$ cat src/rtl/mem_bus_arbiter_pkg.sv
// Shared types and constants for the memory bus arbiter.
// Imported by the interface, the picker and the top.
package mem_bus_pkg;

    localparam int DEFAULT_ADDR_W = 32;
    localparam int DEFAULT_DATA_W = 64;

    localparam int REQ_FETCH = 0;
    localparam int REQ_LSU   = 1;
    localparam int REQ_WB    = 2;

    typedef enum logic [1:0] {
        IDLE      = 2'd0,
        ISSUE     = 2'd1,
        WAIT_RESP = 2'd2
    } state_e;

endpackage

$ cat src/rtl/mem_bus_arbiter_if.sv
// Requester and memory-side signals of the arbiter.
// slave = arbiter view, master = requesters + memory view.
interface mem_bus_arbiter_if #(
    parameter int NUM_REQ = 3,
    parameter int ADDR_W  = mem_bus_pkg::DEFAULT_ADDR_W,
    parameter int DATA_W  = mem_bus_pkg::DEFAULT_DATA_W
) ();

    logic [NUM_REQ-1:0]        req_valid;
    logic [NUM_REQ*ADDR_W-1:0] req_addr;
    logic [NUM_REQ-1:0]        req_write;
    logic [NUM_REQ*DATA_W-1:0] req_wdata;
    logic [NUM_REQ-1:0]        req_accept;
    logic [NUM_REQ-1:0]        resp_valid;
    logic [DATA_W-1:0]         resp_data;
    logic                      resp_error;

    logic                      mem_req_valid;
    logic                      mem_req_ready;
    logic [ADDR_W-1:0]         mem_addr;
    logic                      mem_write;
    logic [DATA_W-1:0]         mem_wdata;
    logic                      mem_resp_valid;
    logic [DATA_W-1:0]         mem_resp_data;
    logic                      spurious_resp;

    modport slave (
        input  req_valid, req_addr, req_write, req_wdata,
        input  mem_req_ready, mem_resp_valid, mem_resp_data,
        output req_accept, resp_valid, resp_data, resp_error,
        output mem_req_valid, mem_addr, mem_write, mem_wdata,
        output spurious_resp
    );

    modport master (
        output req_valid, req_addr, req_write, req_wdata,
        output mem_req_ready, mem_resp_valid, mem_resp_data,
        input  req_accept, resp_valid, resp_data, resp_error,
        input  mem_req_valid, mem_addr, mem_write, mem_wdata,
        input  spurious_resp
    );

endinterface

$ cat src/rtl/mem_bus_arbiter_rr_picker.sv
// Combinational round-robin search: first set request
// after last_i, wrapping, as a one-hot grant.
module rr_picker #(
    parameter int NUM_REQ = 3,
    parameter int IDX_W   = 2
) (
    input  logic [NUM_REQ-1:0] req_i,
    input  logic [IDX_W-1:0]   last_i,
    output logic [NUM_REQ-1:0] grant_o,
    output logic               found_o
);

    logic [IDX_W-1:0] idx;

    // Scan from last_i+1 upward; the first hit wins.
    always_comb begin
        grant_o = '0;
        found_o = 1'b0;
        idx     = '0;
        for (int k = 1; k <= NUM_REQ; k++) begin
            idx = IDX_W'((int'(last_i) + k) % NUM_REQ);
            if (!found_o && req_i[idx]) begin
                grant_o[idx] = 1'b1;
                found_o      = 1'b1;
            end
        end
    end

endmodule

$ cat src/rtl/mem_bus_arbiter.sv
// Round-robin arbiter sharing one memory port between
// requesters, one outstanding transaction at a time.
module mem_bus_arbiter
    import mem_bus_pkg::*;
#(
    parameter int NUM_REQ        = 3,
    parameter int ADDR_W         = DEFAULT_ADDR_W,
    parameter int DATA_W         = DEFAULT_DATA_W,
    parameter int TIMEOUT_CYCLES = 255
) (
    input logic              clk,
    input logic              reset,
    mem_bus_arbiter_if.slave bus
);

    localparam int IDX_W = (NUM_REQ > 1) ? $clog2(NUM_REQ) : 1;
    localparam logic [7:0] CNT_LAST = 8'(TIMEOUT_CYCLES - 1);

    state_e             state_q, state_d;
    logic [IDX_W-1:0]   grant_idx_q, grant_idx_d;
    logic [IDX_W-1:0]   rr_last_q, rr_last_d;
    logic [7:0]         cnt_q, cnt_d;
    logic [ADDR_W-1:0]  addr_q, addr_d;
    logic               write_q, write_d;
    logic [DATA_W-1:0]  wdata_q, wdata_d;
    logic [NUM_REQ-1:0] resp_valid_q, resp_valid_d;
    logic [DATA_W-1:0]  resp_data_q, resp_data_d;
    logic               resp_error_q, resp_error_d;
    logic               spurious_q, spurious_d;

    logic [NUM_REQ-1:0] grant;
    logic               found;
    logic [IDX_W-1:0]   win_idx;

    rr_picker #(
        .NUM_REQ (NUM_REQ),
        .IDX_W   (IDX_W)
    ) u_picker (
        .req_i   (bus.req_valid),
        .last_i  (rr_last_q),
        .grant_o (grant),
        .found_o (found)
    );

    // Encode the one-hot grant into an index for latching.
    always_comb begin
        win_idx = '0;
        for (int i = 0; i < NUM_REQ; i++) begin
            if (grant[i]) win_idx = IDX_W'(i);
        end
    end

    // Next-state, latch and response generation.
    always_comb begin
        state_d      = state_q;
        grant_idx_d  = grant_idx_q;
        rr_last_d    = rr_last_q;
        cnt_d        = cnt_q;
        addr_d       = addr_q;
        write_d      = write_q;
        wdata_d      = wdata_q;
        resp_valid_d = '0;
        resp_data_d  = '0;
        resp_error_d = 1'b0;
        spurious_d   = spurious_q;
        unique case (state_q)
            IDLE: begin
                if (bus.mem_resp_valid) spurious_d = 1'b1;
                if (found) begin
                    addr_d      = bus.req_addr[int'(win_idx)*ADDR_W +: ADDR_W];
                    write_d     = bus.req_write[win_idx];
                    wdata_d     = bus.req_wdata[int'(win_idx)*DATA_W +: DATA_W];
                    grant_idx_d = win_idx;
                    rr_last_d   = win_idx;
                    state_d     = ISSUE;
                end
            end
            ISSUE: begin
                if (bus.mem_resp_valid) spurious_d = 1'b1;
                if (bus.mem_req_ready) begin
                    cnt_d   = '0;
                    state_d = WAIT_RESP;
                end
            end
            WAIT_RESP: begin
                // A response on the limit cycle still wins.
                if (bus.mem_resp_valid) begin
                    resp_valid_d[grant_idx_q] = 1'b1;
                    resp_data_d = write_q ? '0 : bus.mem_resp_data;
                    state_d     = IDLE;
                end else if (cnt_q == CNT_LAST) begin
                    resp_valid_d[grant_idx_q] = 1'b1;
                    resp_error_d = 1'b1;
                    state_d      = IDLE;
                end else begin
                    cnt_d = cnt_q + 8'd1;
                end
            end
            default: state_d = IDLE;
        endcase
    end

    // State and datapath registers; reset aborts any transaction.
    always_ff @(posedge clk or posedge reset) begin
        if (reset) begin
            state_q      <= IDLE;
            grant_idx_q  <= '0;
            rr_last_q    <= IDX_W'(NUM_REQ - 1);
            cnt_q        <= '0;
            addr_q       <= '0;
            write_q      <= 1'b0;
            wdata_q      <= '0;
            resp_valid_q <= '0;
            resp_data_q  <= '0;
            resp_error_q <= 1'b0;
            spurious_q   <= 1'b0;
        end else begin
            state_q      <= state_d;
            grant_idx_q  <= grant_idx_d;
            rr_last_q    <= rr_last_d;
            cnt_q        <= cnt_d;
            addr_q       <= addr_d;
            write_q      <= write_d;
            wdata_q      <= wdata_d;
            resp_valid_q <= resp_valid_d;
            resp_data_q  <= resp_data_d;
            resp_error_q <= resp_error_d;
            spurious_q   <= spurious_d;
        end
    end

    assign bus.req_accept    = (state_q == IDLE && !reset) ? grant : '0;
    assign bus.mem_req_valid = (state_q == ISSUE);
    assign bus.mem_addr      = addr_q;
    assign bus.mem_write     = write_q;
    assign bus.mem_wdata     = wdata_q;
    assign bus.resp_valid    = resp_valid_q;
    assign bus.resp_data     = resp_data_q;
    assign bus.resp_error    = resp_error_q;
    assign bus.spurious_resp = spurious_q;

endmodule

$ cat src/flat_wrapper.sv
// flat-port wrapper written by rule: the top's interface ports become plain ports
module mem_bus_arbiter_flat import mem_bus_pkg::*;
#(
    parameter int NUM_REQ        = 3,
    parameter int ADDR_W         = DEFAULT_ADDR_W,
    parameter int DATA_W         = DEFAULT_DATA_W,
    parameter int TIMEOUT_CYCLES = 255
)
  (clk, reset, bus_req_valid, bus_req_addr, bus_req_write, bus_req_wdata, bus_mem_req_ready, bus_mem_resp_valid, bus_mem_resp_data, bus_req_accept, bus_resp_valid, bus_resp_data, bus_resp_error, bus_mem_req_valid, bus_mem_addr, bus_mem_write, bus_mem_wdata, bus_spurious_resp);
  mem_bus_arbiter_if #(.NUM_REQ(NUM_REQ), .ADDR_W(ADDR_W), .DATA_W(DATA_W)) bus_i ();
  input logic clk;
  input logic reset;
  input wire logic [$bits(bus_i.req_valid)-1:0] bus_req_valid;
  input wire logic [$bits(bus_i.req_addr)-1:0] bus_req_addr;
  input wire logic [$bits(bus_i.req_write)-1:0] bus_req_write;
  input wire logic [$bits(bus_i.req_wdata)-1:0] bus_req_wdata;
  input wire logic [$bits(bus_i.mem_req_ready)-1:0] bus_mem_req_ready;
  input wire logic [$bits(bus_i.mem_resp_valid)-1:0] bus_mem_resp_valid;
  input wire logic [$bits(bus_i.mem_resp_data)-1:0] bus_mem_resp_data;
  output wire logic [$bits(bus_i.req_accept)-1:0] bus_req_accept;
  output wire logic [$bits(bus_i.resp_valid)-1:0] bus_resp_valid;
  output wire logic [$bits(bus_i.resp_data)-1:0] bus_resp_data;
  output wire logic [$bits(bus_i.resp_error)-1:0] bus_resp_error;
  output wire logic [$bits(bus_i.mem_req_valid)-1:0] bus_mem_req_valid;
  output wire logic [$bits(bus_i.mem_addr)-1:0] bus_mem_addr;
  output wire logic [$bits(bus_i.mem_write)-1:0] bus_mem_write;
  output wire logic [$bits(bus_i.mem_wdata)-1:0] bus_mem_wdata;
  output wire logic [$bits(bus_i.spurious_resp)-1:0] bus_spurious_resp;
  assign bus_i.req_valid = bus_req_valid;
  assign bus_i.req_addr = bus_req_addr;
  assign bus_i.req_write = bus_req_write;
  assign bus_i.req_wdata = bus_req_wdata;
  assign bus_i.mem_req_ready = bus_mem_req_ready;
  assign bus_i.mem_resp_valid = bus_mem_resp_valid;
  assign bus_i.mem_resp_data = bus_mem_resp_data;
  assign bus_req_accept = bus_i.req_accept;
  assign bus_resp_valid = bus_i.resp_valid;
  assign bus_resp_data = bus_i.resp_data;
  assign bus_resp_error = bus_i.resp_error;
  assign bus_mem_req_valid = bus_i.mem_req_valid;
  assign bus_mem_addr = bus_i.mem_addr;
  assign bus_mem_write = bus_i.mem_write;
  assign bus_mem_wdata = bus_i.mem_wdata;
  assign bus_spurious_resp = bus_i.spurious_resp;
  mem_bus_arbiter #(.NUM_REQ(NUM_REQ), .ADDR_W(ADDR_W), .DATA_W(DATA_W), .TIMEOUT_CYCLES(TIMEOUT_CYCLES)) u_core (.clk(clk), .reset(reset), .bus(bus_i));
endmodule
$ cat config.mk
export PLATFORM = ihp-sg13g2
export DESIGN_NAME = mem_bus_arbiter_flat
export DESIGN_NICKNAME = d
export VERILOG_FILES = /design/src/rtl/mem_bus_arbiter_pkg.sv /design/src/rtl/mem_bus_arbiter_if.sv /design/src/rtl/mem_bus_arbiter_rr_picker.sv /design/src/rtl/mem_bus_arbiter.sv /design/src/flat_wrapper.sv
export SDC_FILE = /design/constraint.sdc
export NUM_CORES = 1
export LEC_CHECK = 0
export ABC_CLOCK_PERIOD_IN_PS = 4950
export BUFFER_PORTS_ARGS = -buffer_cell sg13g2_buf_4
export CAP_MARGIN = 20
export CORE_ASPECT_RATIO = 0.8
export CORE_UTILIZATION = 47
export CTS_BUF_LIST = sg13g2_buf_4 sg13g2_buf_8
export CTS_CLUSTER_SIZE = 4
export DETAILED_ROUTE_END_ITERATION = 16
export GPL_TIMING_DRIVEN = 1
export MAX_ROUTING_LAYER = Metal4
export PLACE_DENSITY = 0.86
export SYNTH_ARGS = -nofsm -noshare
export SYNTH_HDL_FRONTEND = slang
export SYNTH_SLANG_ARGS = --single-unit
$ cat constraint.sdc
create_clock -name clk -period 4.95 [get_ports clk]
set_clock_uncertainty 0.05 [all_clocks]
set_input_delay 0.495 -clock clk [delete_from_list [all_inputs] [get_ports clk]]
set_output_delay 0.495 -clock clk [all_outputs]
set_load 0.005 [all_outputs]
==> metrics.txt, run 1 <==
status finished with violations; failing checks max-fanout violations; distinct cell type count after synthesis 31; hold crit path type register to register; Detail Route Metal4 WL approximately 1.4 mm; Final Non-Filler Cells 1,407; FF-to-FF End u_core.bus.mem_wdata[1]; placed cell count 1,345; die width 237 um; die area 46,400 um^2; initial antenna violation count 0; ANT cells 0; share of the synthesized area in the top cell type 0.574; vias per cell 5.74; Final Hold Vio Count 0; H-tree Lvls 5; Post-Syn Nets approximately 1,100; largest net degree at the start of global routing 17; CTS tree built; row count 42; grt ovf 0; drt drc 0; HPWL Detailed between 40 and 50 mm; top cells by count, synth nand2_1 (198), dfrbpq_1 (179), a22oi_1 (97), mux2_1 (89), and2_1 (66); Total GRT Usage 0.186; share of layout cells above drive strength 1 0.420; Arrival @ worst endpoint roughly 2.5 ns; final WL roughly 49 mm; syn avg cell area around 20 um^2; Tapcells 0; hold wc startpoint u_core.bus.spurious_resp; Worst Tran Pin Value 0.635 ns; Worst Path Required between 5 and 6 ns; max-fanout violation count 1; max_cap viols 0; placed cell areas 22,800 um^2; routability congestion estimate roughly 0.8; Hold Path Cell Cnt 2; sink of the worst hold path u_core.bus.spurious_resp; Starting DRT DRC Count approximately 460; worst skew pair latency 0.30 ns; drt pass-1 iters 4; fin crit share 0.484; Via Count ~8,100; Layout area overhead 57.2%; CP Max Fanout 8; leading post-synthesis cells by cell area dfrbpq_1 (57%), mux2_1 (11%), nand2_1 (9.4%); RSZ-0062 raised after global routing false; power density cells about 240 nW/um^2; CTS buffer count 49; top_reg_cell synth dfrbpq_1; Final Setup Violations 0; Metal2 wire length 27.0 mm; Hold-fix buffers, CTS 0; reg2reg start u_core.rr_last_q[0]; register bit total from synthesis around 180; Avg WL per Cell 34.9 um; VDD IR max 5610 uV; core area approximately 32,000 um^2; CP startpoint kind register; relative slew slack 0.747; Worst-path clk slew 0.03 ns; vias in the first global route roughly 8,500; first-pass GRT wire length 70.0 mm; Max Slew Vio Count 0; register area share after synthesis 0.574; area leader, netlist dfrbpq_1; worst reg2reg path depth 8; post-CTS setup buffers 0; Initial Util 0.478; IO Count 532; Crit Path Category register to register; endpoint class of the critical path register; IO buf count approximately 530; R2R setup slack 2.55 ns; CTS root buf buf_8; Cell Area, Synth approximately 15,000 um^2; max frequency roughly 420 MHz; Die Y a little under 200 um; leakage 752 nW; Metal3 wire length between 20 and 25 mm; deepest clock path buffer count 3; # clock sinks about 180; Post-Layout Inst Area approximately 24,000 um^2; warnings from Yosys 1; Layout Nets around 1,800; post-route ant nets 0; post-cts resize count 0; setup TNS 0 ns; Mapped Cells roughly 770; fin crit period approximately 2.4 ns; most frequent cell after synthesis nand2_1
-- power breakdown --
| group | internal (W) | total (W) | switching (W) |
|---|---|---|---|
| Combinational | 0.000968 | 0.00176 | 0.000787 |
| Sequential | 0.00260 | 0.00279 | 0.000191 |
| Clock | 0.000733 | 0.00116 | 0.000423 |
| Total | 0.00430 | 0.00570 | 0.00140 |
-- per-layer routing --
layer / part of all wire / track usage
Metal2: 0.55 / 0.343
Metal4: 0.029 / 0.00525
Metal5: 0 / -
Metal3: 0.42 / 0.205
-- cells in the final DEF (no fill, tap or decap) --
cell type,n
buf_4,531
nand2_1,198
dfrbpq_1,179
buf_1,101
a22oi_1,97
mux2_1,89
and2_1,66
buf_8,49
inv_1,25
o21ai_1,9
nor2_1,9
nand3_1,8
mux2_2,8
a21oi_1,6
nor4_1,5
nor3_1,4
xor2_1,4
or2_1,3
nand4_1,3
nand2b_1,2
a21o_1,2
and3_1,2
inv_2,1
nor3_2,1
and2_2,1
xnor2_1,1
a221oi_1,1
nor2b_1,1
nand3b_1,1
-- cell type report --
| cell class | instances | area (um^2) |
|---|---|---|
| clock buffer | 49 | 1160 |
| multi-input combinational | 521 | 5500 |
| inverter | 13 | 72.6 |
| timing repair buffer | 632 | 8440 |
| sequential | 179 | 8770 |
| fill | 1272 | 7930 |
| clock inverter | 13 | 70.8 |
-- cells by family after synthesis --
| family | after synthesis | synth area share |
|---|---|---|
| simple gates | 304 | 0.158 |
| flops | 179 | 0.574 |
| compound gates | 115 | 0.0805 |
| mux | 97 | 0.116 |
| buf+inv | 68 | 0.0658 |
| xor+xnor | 5 | 0.00475 |
-- flip-flops by register name, summed over array words and instances (netlist names) --
signal / flops
u_core.bus.spurious_resp: 1
u_core.rr_last_q: 2
u_core.bus.resp_data: 64
u_core.bus.mem_wdata: 64
u_core.bus.resp_valid: 3
u_core.bus.resp_error: 1
u_core.cnt_q: 8
u_core.bus.mem_addr: 32
u_core.bus.mem_write: 1
u_core.state_q: 2
u_core.grant_idx_q: 1
-- metrics by stage --
step           setup slack, ns   util  power, W  hold WS [ns]
2_1_floorplan             1.16      -   0.00373         0.215
3_3_place_gp              2.45  0.713   0.00448         0.230
3_5_place_dp              2.38  0.713   0.00455         0.236
4_1_cts                   2.55  0.752   0.00571         0.245
5_1_grt                   2.38  0.752   0.00594         0.258
6_report                  2.55  0.752   0.00570         0.241
-- worst max-delay path by stage --
stage                              startpoint                      end  slack [ns]  depth (start not counted)
after CTS                 u_core.rr_last_q[0]  u_core.bus.mem_addr[27]        2.55                          8
after global routing      u_core.rr_last_q[0]  u_core.bus.mem_addr[26]        2.38                          8
after detailed placement     bus_req_valid[2]  u_core.bus.mem_addr[27]        2.38                          8
final                     u_core.rr_last_q[0]  u_core.bus.mem_wdata[1]        2.55                          8
after floorplan                         reset   u_core.bus.mem_addr[0]        1.16                          1
after global placement       bus_req_valid[2]  u_core.bus.mem_wdata[1]        2.45                          8
-- worst max-delay path: stages (launching register included) --
cell and delay [ns]:
dfrbpq_1 0.26, and2_2 0.14, a221oi_1 0.54, buf_1 0.37, buf_1 0.28, buf_1 0.29, mux2_1 0.23, a22oi_1 0.08
nand2_1 0.06
Power figures use the tool's default switching activity.
==> inputs of run 2 (changes only) <==
ABC_AREA = 1   (was unset)
ABC_CLOCK_PERIOD_IN_PS = 2200   (was 4950)
CORE_UTILIZATION = 45   (was 47)
PLACE_DENSITY = 0.81   (was 0.86)
clock period = 2.2 ns   (was 4.95 ns; I/O delays follow)
==> run 2 against run 1 <==
The run still ends with max-fanout violations unresolved. Clock-buffer cell count is the same. Register-to-register slack lost 2.4 ns. Utilization shrank 5.4 points. Global-route usage grew 0.31 points. Setup slack lost 2.4 ns. Combinational power grew to 3.8 times the previous value. Via count grew 46%. Sequential power grew 130%. Wire length grew 29%. Largest cell class is now buffers.
==> metrics.txt, run 2 <==
max_cap viols 0 (unchanged); FF-to-FF End u_core.bus.mem_wdata[59] (was u_core.bus.mem_wdata[1]); Starting DRT DRC Count 735 (was 458); CP Max Fanout 8 (unchanged); share of layout cells above drive strength 1 0.320 (was 0.420); area leader, netlist dfrbpq_1 (unchanged); post-route ant nets 0 (unchanged); syn avg cell area 13.4 um^2 (was 19.9 um^2); top cells by count, synth nand2_1 (350), nand3_1 (262), inv_1 (218), dfrbpq_1 (179), nor2b_1 (144) (was nand2_1 (198), dfrbpq_1 (179), a22oi_1 (97), mux2_1 (89), and2_1 (66)); Worst Path Required 1.93 ns (was 5.08 ns); Layout area overhead 52.1% (was 57.2%); status finished with violations (unchanged); leading post-synthesis cells by cell area dfrbpq_1 (46%), nand2_1 (13%), nand3_1 (12%) (was dfrbpq_1 (57%), mux2_1 (11%), nand2_1 (9.4%)); worst reg2reg path depth 13 (was 8); endpoint class of the critical path output pin (was register); Arrival @ worst endpoint 1.78 ns (was 2.53 ns); register area share after synthesis 0.457 (was 0.574); Hold Path Cell Cnt 2 (unchanged); Comb power frac 0.424 (was 0.308); R2R setup slack 0.20 ns (was 2.55 ns); die width 266 um (was 237 um); Detail Route Metal4 WL 3.17 mm (was 1.41 mm); top_reg_cell synth dfrbpq_1 (unchanged); share of the synthesized area in the top cell type 0.457 (was 0.574); worst skew pair latency 0.31 ns (was 0.30 ns); most frequent cell after synthesis nand2_1 (unchanged); Via Count 11,800 (was 8,074); hold crit path type input pin to register (was register to register); final WL 63.5 mm (was 49.1 mm); Metal2 wire length 32.9 mm (was 27.0 mm); routability congestion estimate 0.775 (was 0.798); CTS tree built (unchanged); distinct cell type count after synthesis 27 (was 31); initial antenna violation count 0 (unchanged); most frequent cells in the layout buf_4 (534), nand2_1 (350), nand3_1 (262) (was buf_4 (531), nand2_1 (198), dfrbpq_1 (179)); leakage 1050 nW (was 752 nW); register bit total from synthesis 179 (unchanged); Cell Area, Synth 19,200 um^2 (was 15,300 um^2); IO buf count 531 (unchanged); drt drc 0 (unchanged); hold wc startpoint bus_mem_req_ready (was u_core.bus.spurious_resp); IO Count 532 (unchanged); Avg WL per Cell 29.4 um (was 34.9 um); first-pass GRT wire length 90.6 mm (was 70.0 mm); CTS buffer count 49 (unchanged); commonest non-fill, non-tap cell in the layout buf_4 (unchanged); CP startpoint kind register (unchanged); part of the power in registers 0.404 (was 0.490); vias per cell 5.47 (was 5.74); max frequency a little under 500 MHz; HPWL Detailed 51.2 mm (was 41.7 mm); footprint of the multi-input gates 7960 um^2 (was 5500 um^2); Layout Nets 2,510 (was 1,758); ANT cells 0 (unchanged); failing checks max-fanout violations (unchanged); CP dominant cell by count nand3_1 (was buf_1); row count 48 (was 42); Tapcells 0 (unchanged); deepest clock path buffer count 3 (unchanged); power density cells 537 nW/um^2 (was 238 nW/um^2); die area 58,400 um^2 (was 46,400 um^2); largest net degree at the start of global routing 17 (unchanged); max-fanout violation count 1 (unchanged); Critical Path Max Stage Delay 0.29 ns (was 0.54 ns); Final Setup Violations 0 (unchanged); sw power 0.00503 W (was 0.00140 W); Crit Path Category register to output pin (was register to register); Sw Ratio 0.321 (was 0.246); VDD IR max 19,300 uV (was 5610 uV); sink of the worst hold path u_core.state_q[0] (was u_core.bus.spurious_resp); Post-Layout Inst Area 29,200 um^2 (was 24,000 um^2); # clock sinks 179 (unchanged); Max Slew Vio Count 0 (unchanged); H-tree Lvls 5 (unchanged); RSZ-0062 raised after global routing false (unchanged); Total GRT Usage 0.189 (was 0.186); reg2reg start u_core.rr_last_q[0] (unchanged); worst path bufs/invs 3 (unchanged); top cell family by delay on the critical path simple AND/OR/NAND/NOR gates (was buffers and inverters); clock network fraction of total power 0.172 (was 0.203); Power, Total 0.0157 W (was 0.00570 W); vias in the first global route 12,200 (was 8,473); internal power 0.0107 W (was 0.00430 W); relative slew slack 0.859 (was 0.747); Die Y 220 um (was 196 um); drt pass-1 iters 4 (unchanged); fin crit period around 2 ns; Worst-path clk slew 0.03 ns (about the same); Sequential Area 8770 um^2 (unchanged); core area 41,800 um^2 (was 31,900 um^2); Final Hold Vio Count 0 (unchanged); critical path cell sequence nand2_2 > nand3_1 > nand2_1 > nor2_2 > nand3_1 > buf_2 > buf_1 > a21oi_1 > buf_4 (was and2_2 > a221oi_1 > buf_1 > buf_1 > buf_1 > mux2_1 > a22oi_1 > nand2_1); grt ovf 0 (unchanged); filler instances 1,991 (was 1,272); Worst Tran Pin Value 0.353 ns (was 0.635 ns); fin crit share 0.932; placed cell areas 27,000 um^2 (was 22,800 um^2); CTS root buf buf_8 (unchanged); Post-Syn Nets 1,790 (was 1,130); warnings from Yosys 1 (unchanged); Initial Util 0.459 (was 0.478); Metal3 wire length 27.4 mm (was 20.8 mm); Mapped Cells 1,428 (was 768); Worst path slowest cell dfrbpq_1 (was a221oi_1); setup TNS 0 ns (unchanged)
-- run 2: power groups by stage --
stage | sequential [W] | combinational (W) | clock (W)
floorplan | 0.00627 | 0.00408 | 0
detailed placement | 0.00636 | 0.00653 | 0
global placement | 0.00633 | 0.00637 | 0
finish | 0.00633 | 0.00665 | 0.00270
global route | 0.00640 | 0.00736 | 0.00285
CTS | 0.00632 | 0.00662 | 0.00268
-- run 2: final cells by class --
class,count,area share
flip-flops and latches,179,0.300
clock buffers,49,0.0396
clock inverters,13,0.00242
inverters,219,0.0410
repair buffers,762,0.344
multi-input cells,937,0.273
-- run 2: repair_timing --
| action | 4_1_cts | 5_1_grt |
|---|---|---|
| setup buffers | 0 | 2 |
| hold buffers | 39 | 18 |
| endpoints found under the hold margin | 39 | 18 |
| endpoints found under the setup margin | 0 | 1 |
| gates resized for setup | 0 | 0 |
-- run 2: metrics by stage --
| stage | hold slack, ns | util | cells | worst slack, ns |
|---|---|---|---|---|
| 2_1_floorplan | 0.181 | - | 1428 | 0.0113 |
| 3_3_place_gp | 0.190 | 0.646 | 2038 | 0.387 |
| 3_5_place_dp | 0.190 | 0.646 | 2038 | 0.272 |
| 4_1_cts | 0.00104 | 0.691 | 2139 | 0.127 |
| 5_1_grt | -0.00370 | 0.698 | 2159 | 0.0188 |
| 6_report | 0.0198 | 0.698 | 2159 | 0.149 |
-- run 2: worst max-delay path by stage --
stage / to / from / cells past startpoint / slack, ns
after floorplan: bus_req_accept[1] / reset / 3 / 0.01
after global placement: u_core.bus.mem_wdata[14] / u_core.rr_last_q[0] / 13 / 0.39
after detailed placement: u_core.bus.mem_addr[1] / u_core.rr_last_q[0] / 15 / 0.27
after CTS: bus_req_accept[1] / u_core.rr_last_q[0] / 9 / 0.13
after global routing: u_core.bus.mem_wdata[47] / u_core.rr_last_q[0] / 13 / 0.02
final: bus_req_accept[1] / u_core.rr_last_q[0] / 9 / 0.15
-- run 2: layer usage --
layer | part of all wire | GRT usage | vias up
Metal1 | - | - | 5935
Metal2 | 0.52 | 0.337 | 5492
Metal3 | 0.43 | 0.216 | 381
Metal4 | 0.050 | 0.00748 | 0
Metal5 | 0 | - | -
-- run 2: logic make-up (layout without fill, tap and decap cells) --
| logic type | count (synthesis) | count (layout) | synth area share |
|---|---|---|---|
| AOI/OAI and AO/OA | 23 | 23 | 0.0113 |
| xor gates and xnor gates | 2 | 2 | 0.00151 |
| buffers and inverters | 312 | 1043 | 0.128 |
| DFF | 179 | 179 | 0.457 |
| and+or+nand+nor | 912 | 912 | 0.402 |
==> inputs of run 3 (changes only) <==
PLACE_DENSITY = unset   (was 0.81)
PLACE_DENSITY_LB_ADDON = 0.05   (was unset)
==> run 3 against run 2 <==
The flow still finishes with violations (max-fanout violations). Clock power about the same. Non-clock buffer count increased by 8. Clock-buffer cell count unchanged. Hold slack improved by 0.017 ns. Utilization about the same. Final cell count increased by 0.37%. Largest cell class unchanged.
==> metrics.txt, run 3 (synthesized netlist as in run 2, its figures left out) <==
Metal2 Resource Use GR 0.329 (was 0.337); Metal3 wire length 26.4 mm (was 27.4 mm); CP startpoint kind register (unchanged); filler instances 2,035 (was 1,991); vias per cell 5.25 (was 5.47); Total GRT Usage 0.184 (was 0.189); CTS tree built (unchanged); worst skew pair latency 0.30 ns (was 0.31 ns); footprint of the multi-input gates 7960 um^2 (unchanged); Worst Path Required 1.93 ns (about the same); endpoint class of the critical path output pin (unchanged); failing checks max-fanout violations (unchanged); die width 266 um (unchanged); CTS buffer count 49 (unchanged); Worst Tran Pin Value 0.329 ns (was 0.353 ns); share of layout cells above drive strength 1 0.313 (was 0.320); IO Count 532 (unchanged); IO buf count 531 (unchanged); routability congestion estimate 0.781 (was 0.775); Global Route Metal3 Usage 0.210 (was 0.216); GR peak layer Metal2 (unchanged); H-tree Lvls 5 (unchanged); RSZ-0062 raised after global routing false (unchanged); Crit Path Category register to output pin (unchanged); row count 48 (unchanged); Layout area overhead 52.2% (was 52.1%); VDD IR max 14,500 uV (was 19,300 uV); Worst-path clk slew 0.03 ns (about the same); grt Metal4 use 0.00550 (was 0.00748); max_cap viols 0 (unchanged); most frequent cells in the layout buf_4 (533), nand2_1 (350), nand3_1 (262) (was buf_4 (534), nand2_1 (350), nand3_1 (262)); max frequency 501 MHz (was 488 MHz); Final Hold Vio Count 0 (unchanged); Tapcells 0 (unchanged); die area 58,400 um^2 (unchanged); drt pass-1 iters 4 (unchanged); drt drc 0 (unchanged); Via Count 11,400 (was 11,800); status finished with violations (unchanged); Post-Layout Inst Area 29,200 um^2 (about the same); setup TNS 0 ns (unchanged); largest net degree at the start of global routing 17 (unchanged); deepest clock path buffer count 3 (unchanged); leakage 1050 nW (about the same); Detail Route Metal4 WL 2.09 mm (was 3.17 mm); Die Y 220 um (unchanged); hold crit path type input pin to register (unchanged); commonest non-fill, non-tap cell in the layout buf_4 (unchanged); core area 41,800 um^2 (unchanged); Final Setup Violations 0 (unchanged); max-fanout violation count 1 (unchanged); placed cell areas 26,900 um^2 (was 27,000 um^2); Power, Total 0.0154 W (was 0.0157 W); HPWL Detailed 50.5 mm (was 51.2 mm); relative slew slack 0.869 (was 0.859); CTS root buf buf_8 (unchanged); first-pass GRT wire length 88.1 mm (was 90.6 mm); Layout Nets 2,518 (was 2,510); # clock sinks 179 (unchanged); Metal2 wire length 32.4 mm (was 32.9 mm); vias in the first global route 11,800 (was 12,200); power density cells 528 nW/um^2 (was 537 nW/um^2); Initial Util 0.459 (unchanged); Avg WL per Cell 28.1 um (was 29.4 um); CP Max Fanout 8 (unchanged); fin crit share 0.907 (was 0.932); fin crit period 2.00 ns (was 2.05 ns); Arrival @ worst endpoint 1.73 ns (was 1.78 ns); initial antenna violation count 0 (unchanged); grt ovf 0 (unchanged); final WL 61.0 mm (was 63.5 mm); ANT cells 0 (unchanged); post-CTS setup buffers 0 (unchanged); post-route ant nets 0 (unchanged); Sequential Area 8770 um^2 (unchanged); Max Slew Vio Count 0 (unchanged); Starting DRT DRC Count 554 (was 735)
[run 3: power by group]
group          internal (W)  switching (W)
clock               0.00165        0.00103
combinational       0.00297        0.00345
sequential          0.00593       0.000388
total                0.0106        0.00486
[run 3: final timing paths]
path / slack, ns / cells after the start / start / end
worst max-delay path: 0.20 / 9 / u_core.rr_last_q[0] / bus_req_accept[1]
worst min-delay path: 0.04 / 2 / bus_mem_resp_data[27] / u_core.bus.resp_data[27]
worst max register to register: 0.23 / 13 / u_core.rr_last_q[0] / u_core.bus.mem_wdata[7]
worst min register to register: 0.20 / 1 / u_core.grant_idx_q[1] / u_core.bus.resp_valid[0]
max in group asynchronous: 1.20 / 5 / reset / u_core.bus.resp_data[54]
min in group asynchronous: 0.15 / 2 / reset / u_core.bus.resp_data[63]
[run 3: stage by stage]
step / instances / util / hold slack [ns] / worst slack, ns
final: 2167 / 0.699 / 0.0372 / 0.205
after global routing: 2167 / 0.699 / 0.00644 / 0.0455
after CTS: 2158 / 0.695 / 0.000191 / 0.211
after detailed placement: 2042 / 0.645 / 0.195 / 0.249
after global placement: 2042 / 0.645 / 0.192 / 0.322
after floorplan: 1428 / - / 0.181 / 0.0113
[run 3: layer usage]
layer | up-vias | share of wire
Metal1 | 5950 | -
Metal4 | 0 | 0.034
Metal3 | 242 | 0.43
Metal5 | - | 0
Metal2 | 5195 | 0.53
[run 3: worst max-delay path, stage by stage (launching register included)]
cell and delay [ns]:
dfrbpq_1 0.29, nand2_2 0.15, nand3_1 0.10, nand2_2 0.08, nor2_2 0.08, nand3_1 0.13, buf_1 0.16, buf_1 0.20
a21oi_1 0.12, buf_4 0.12
[run 3: final cells by class]
cell class                      count  area share
Timing Repair Buffer              770       0.344
Sequential cell                   179       0.300
Multi-Input combinational cell    937       0.273
Inverter                          219      0.0409
Clock buffer                       49      0.0396
Clock inverter                     13     0.00242
[run 3: timing repair]
action                                  CTS  global route
endpoints found under the setup margin    0             0
resized for setup                         0             0
endpoints found under the hold margin    54             9
hold buffers                             54             9
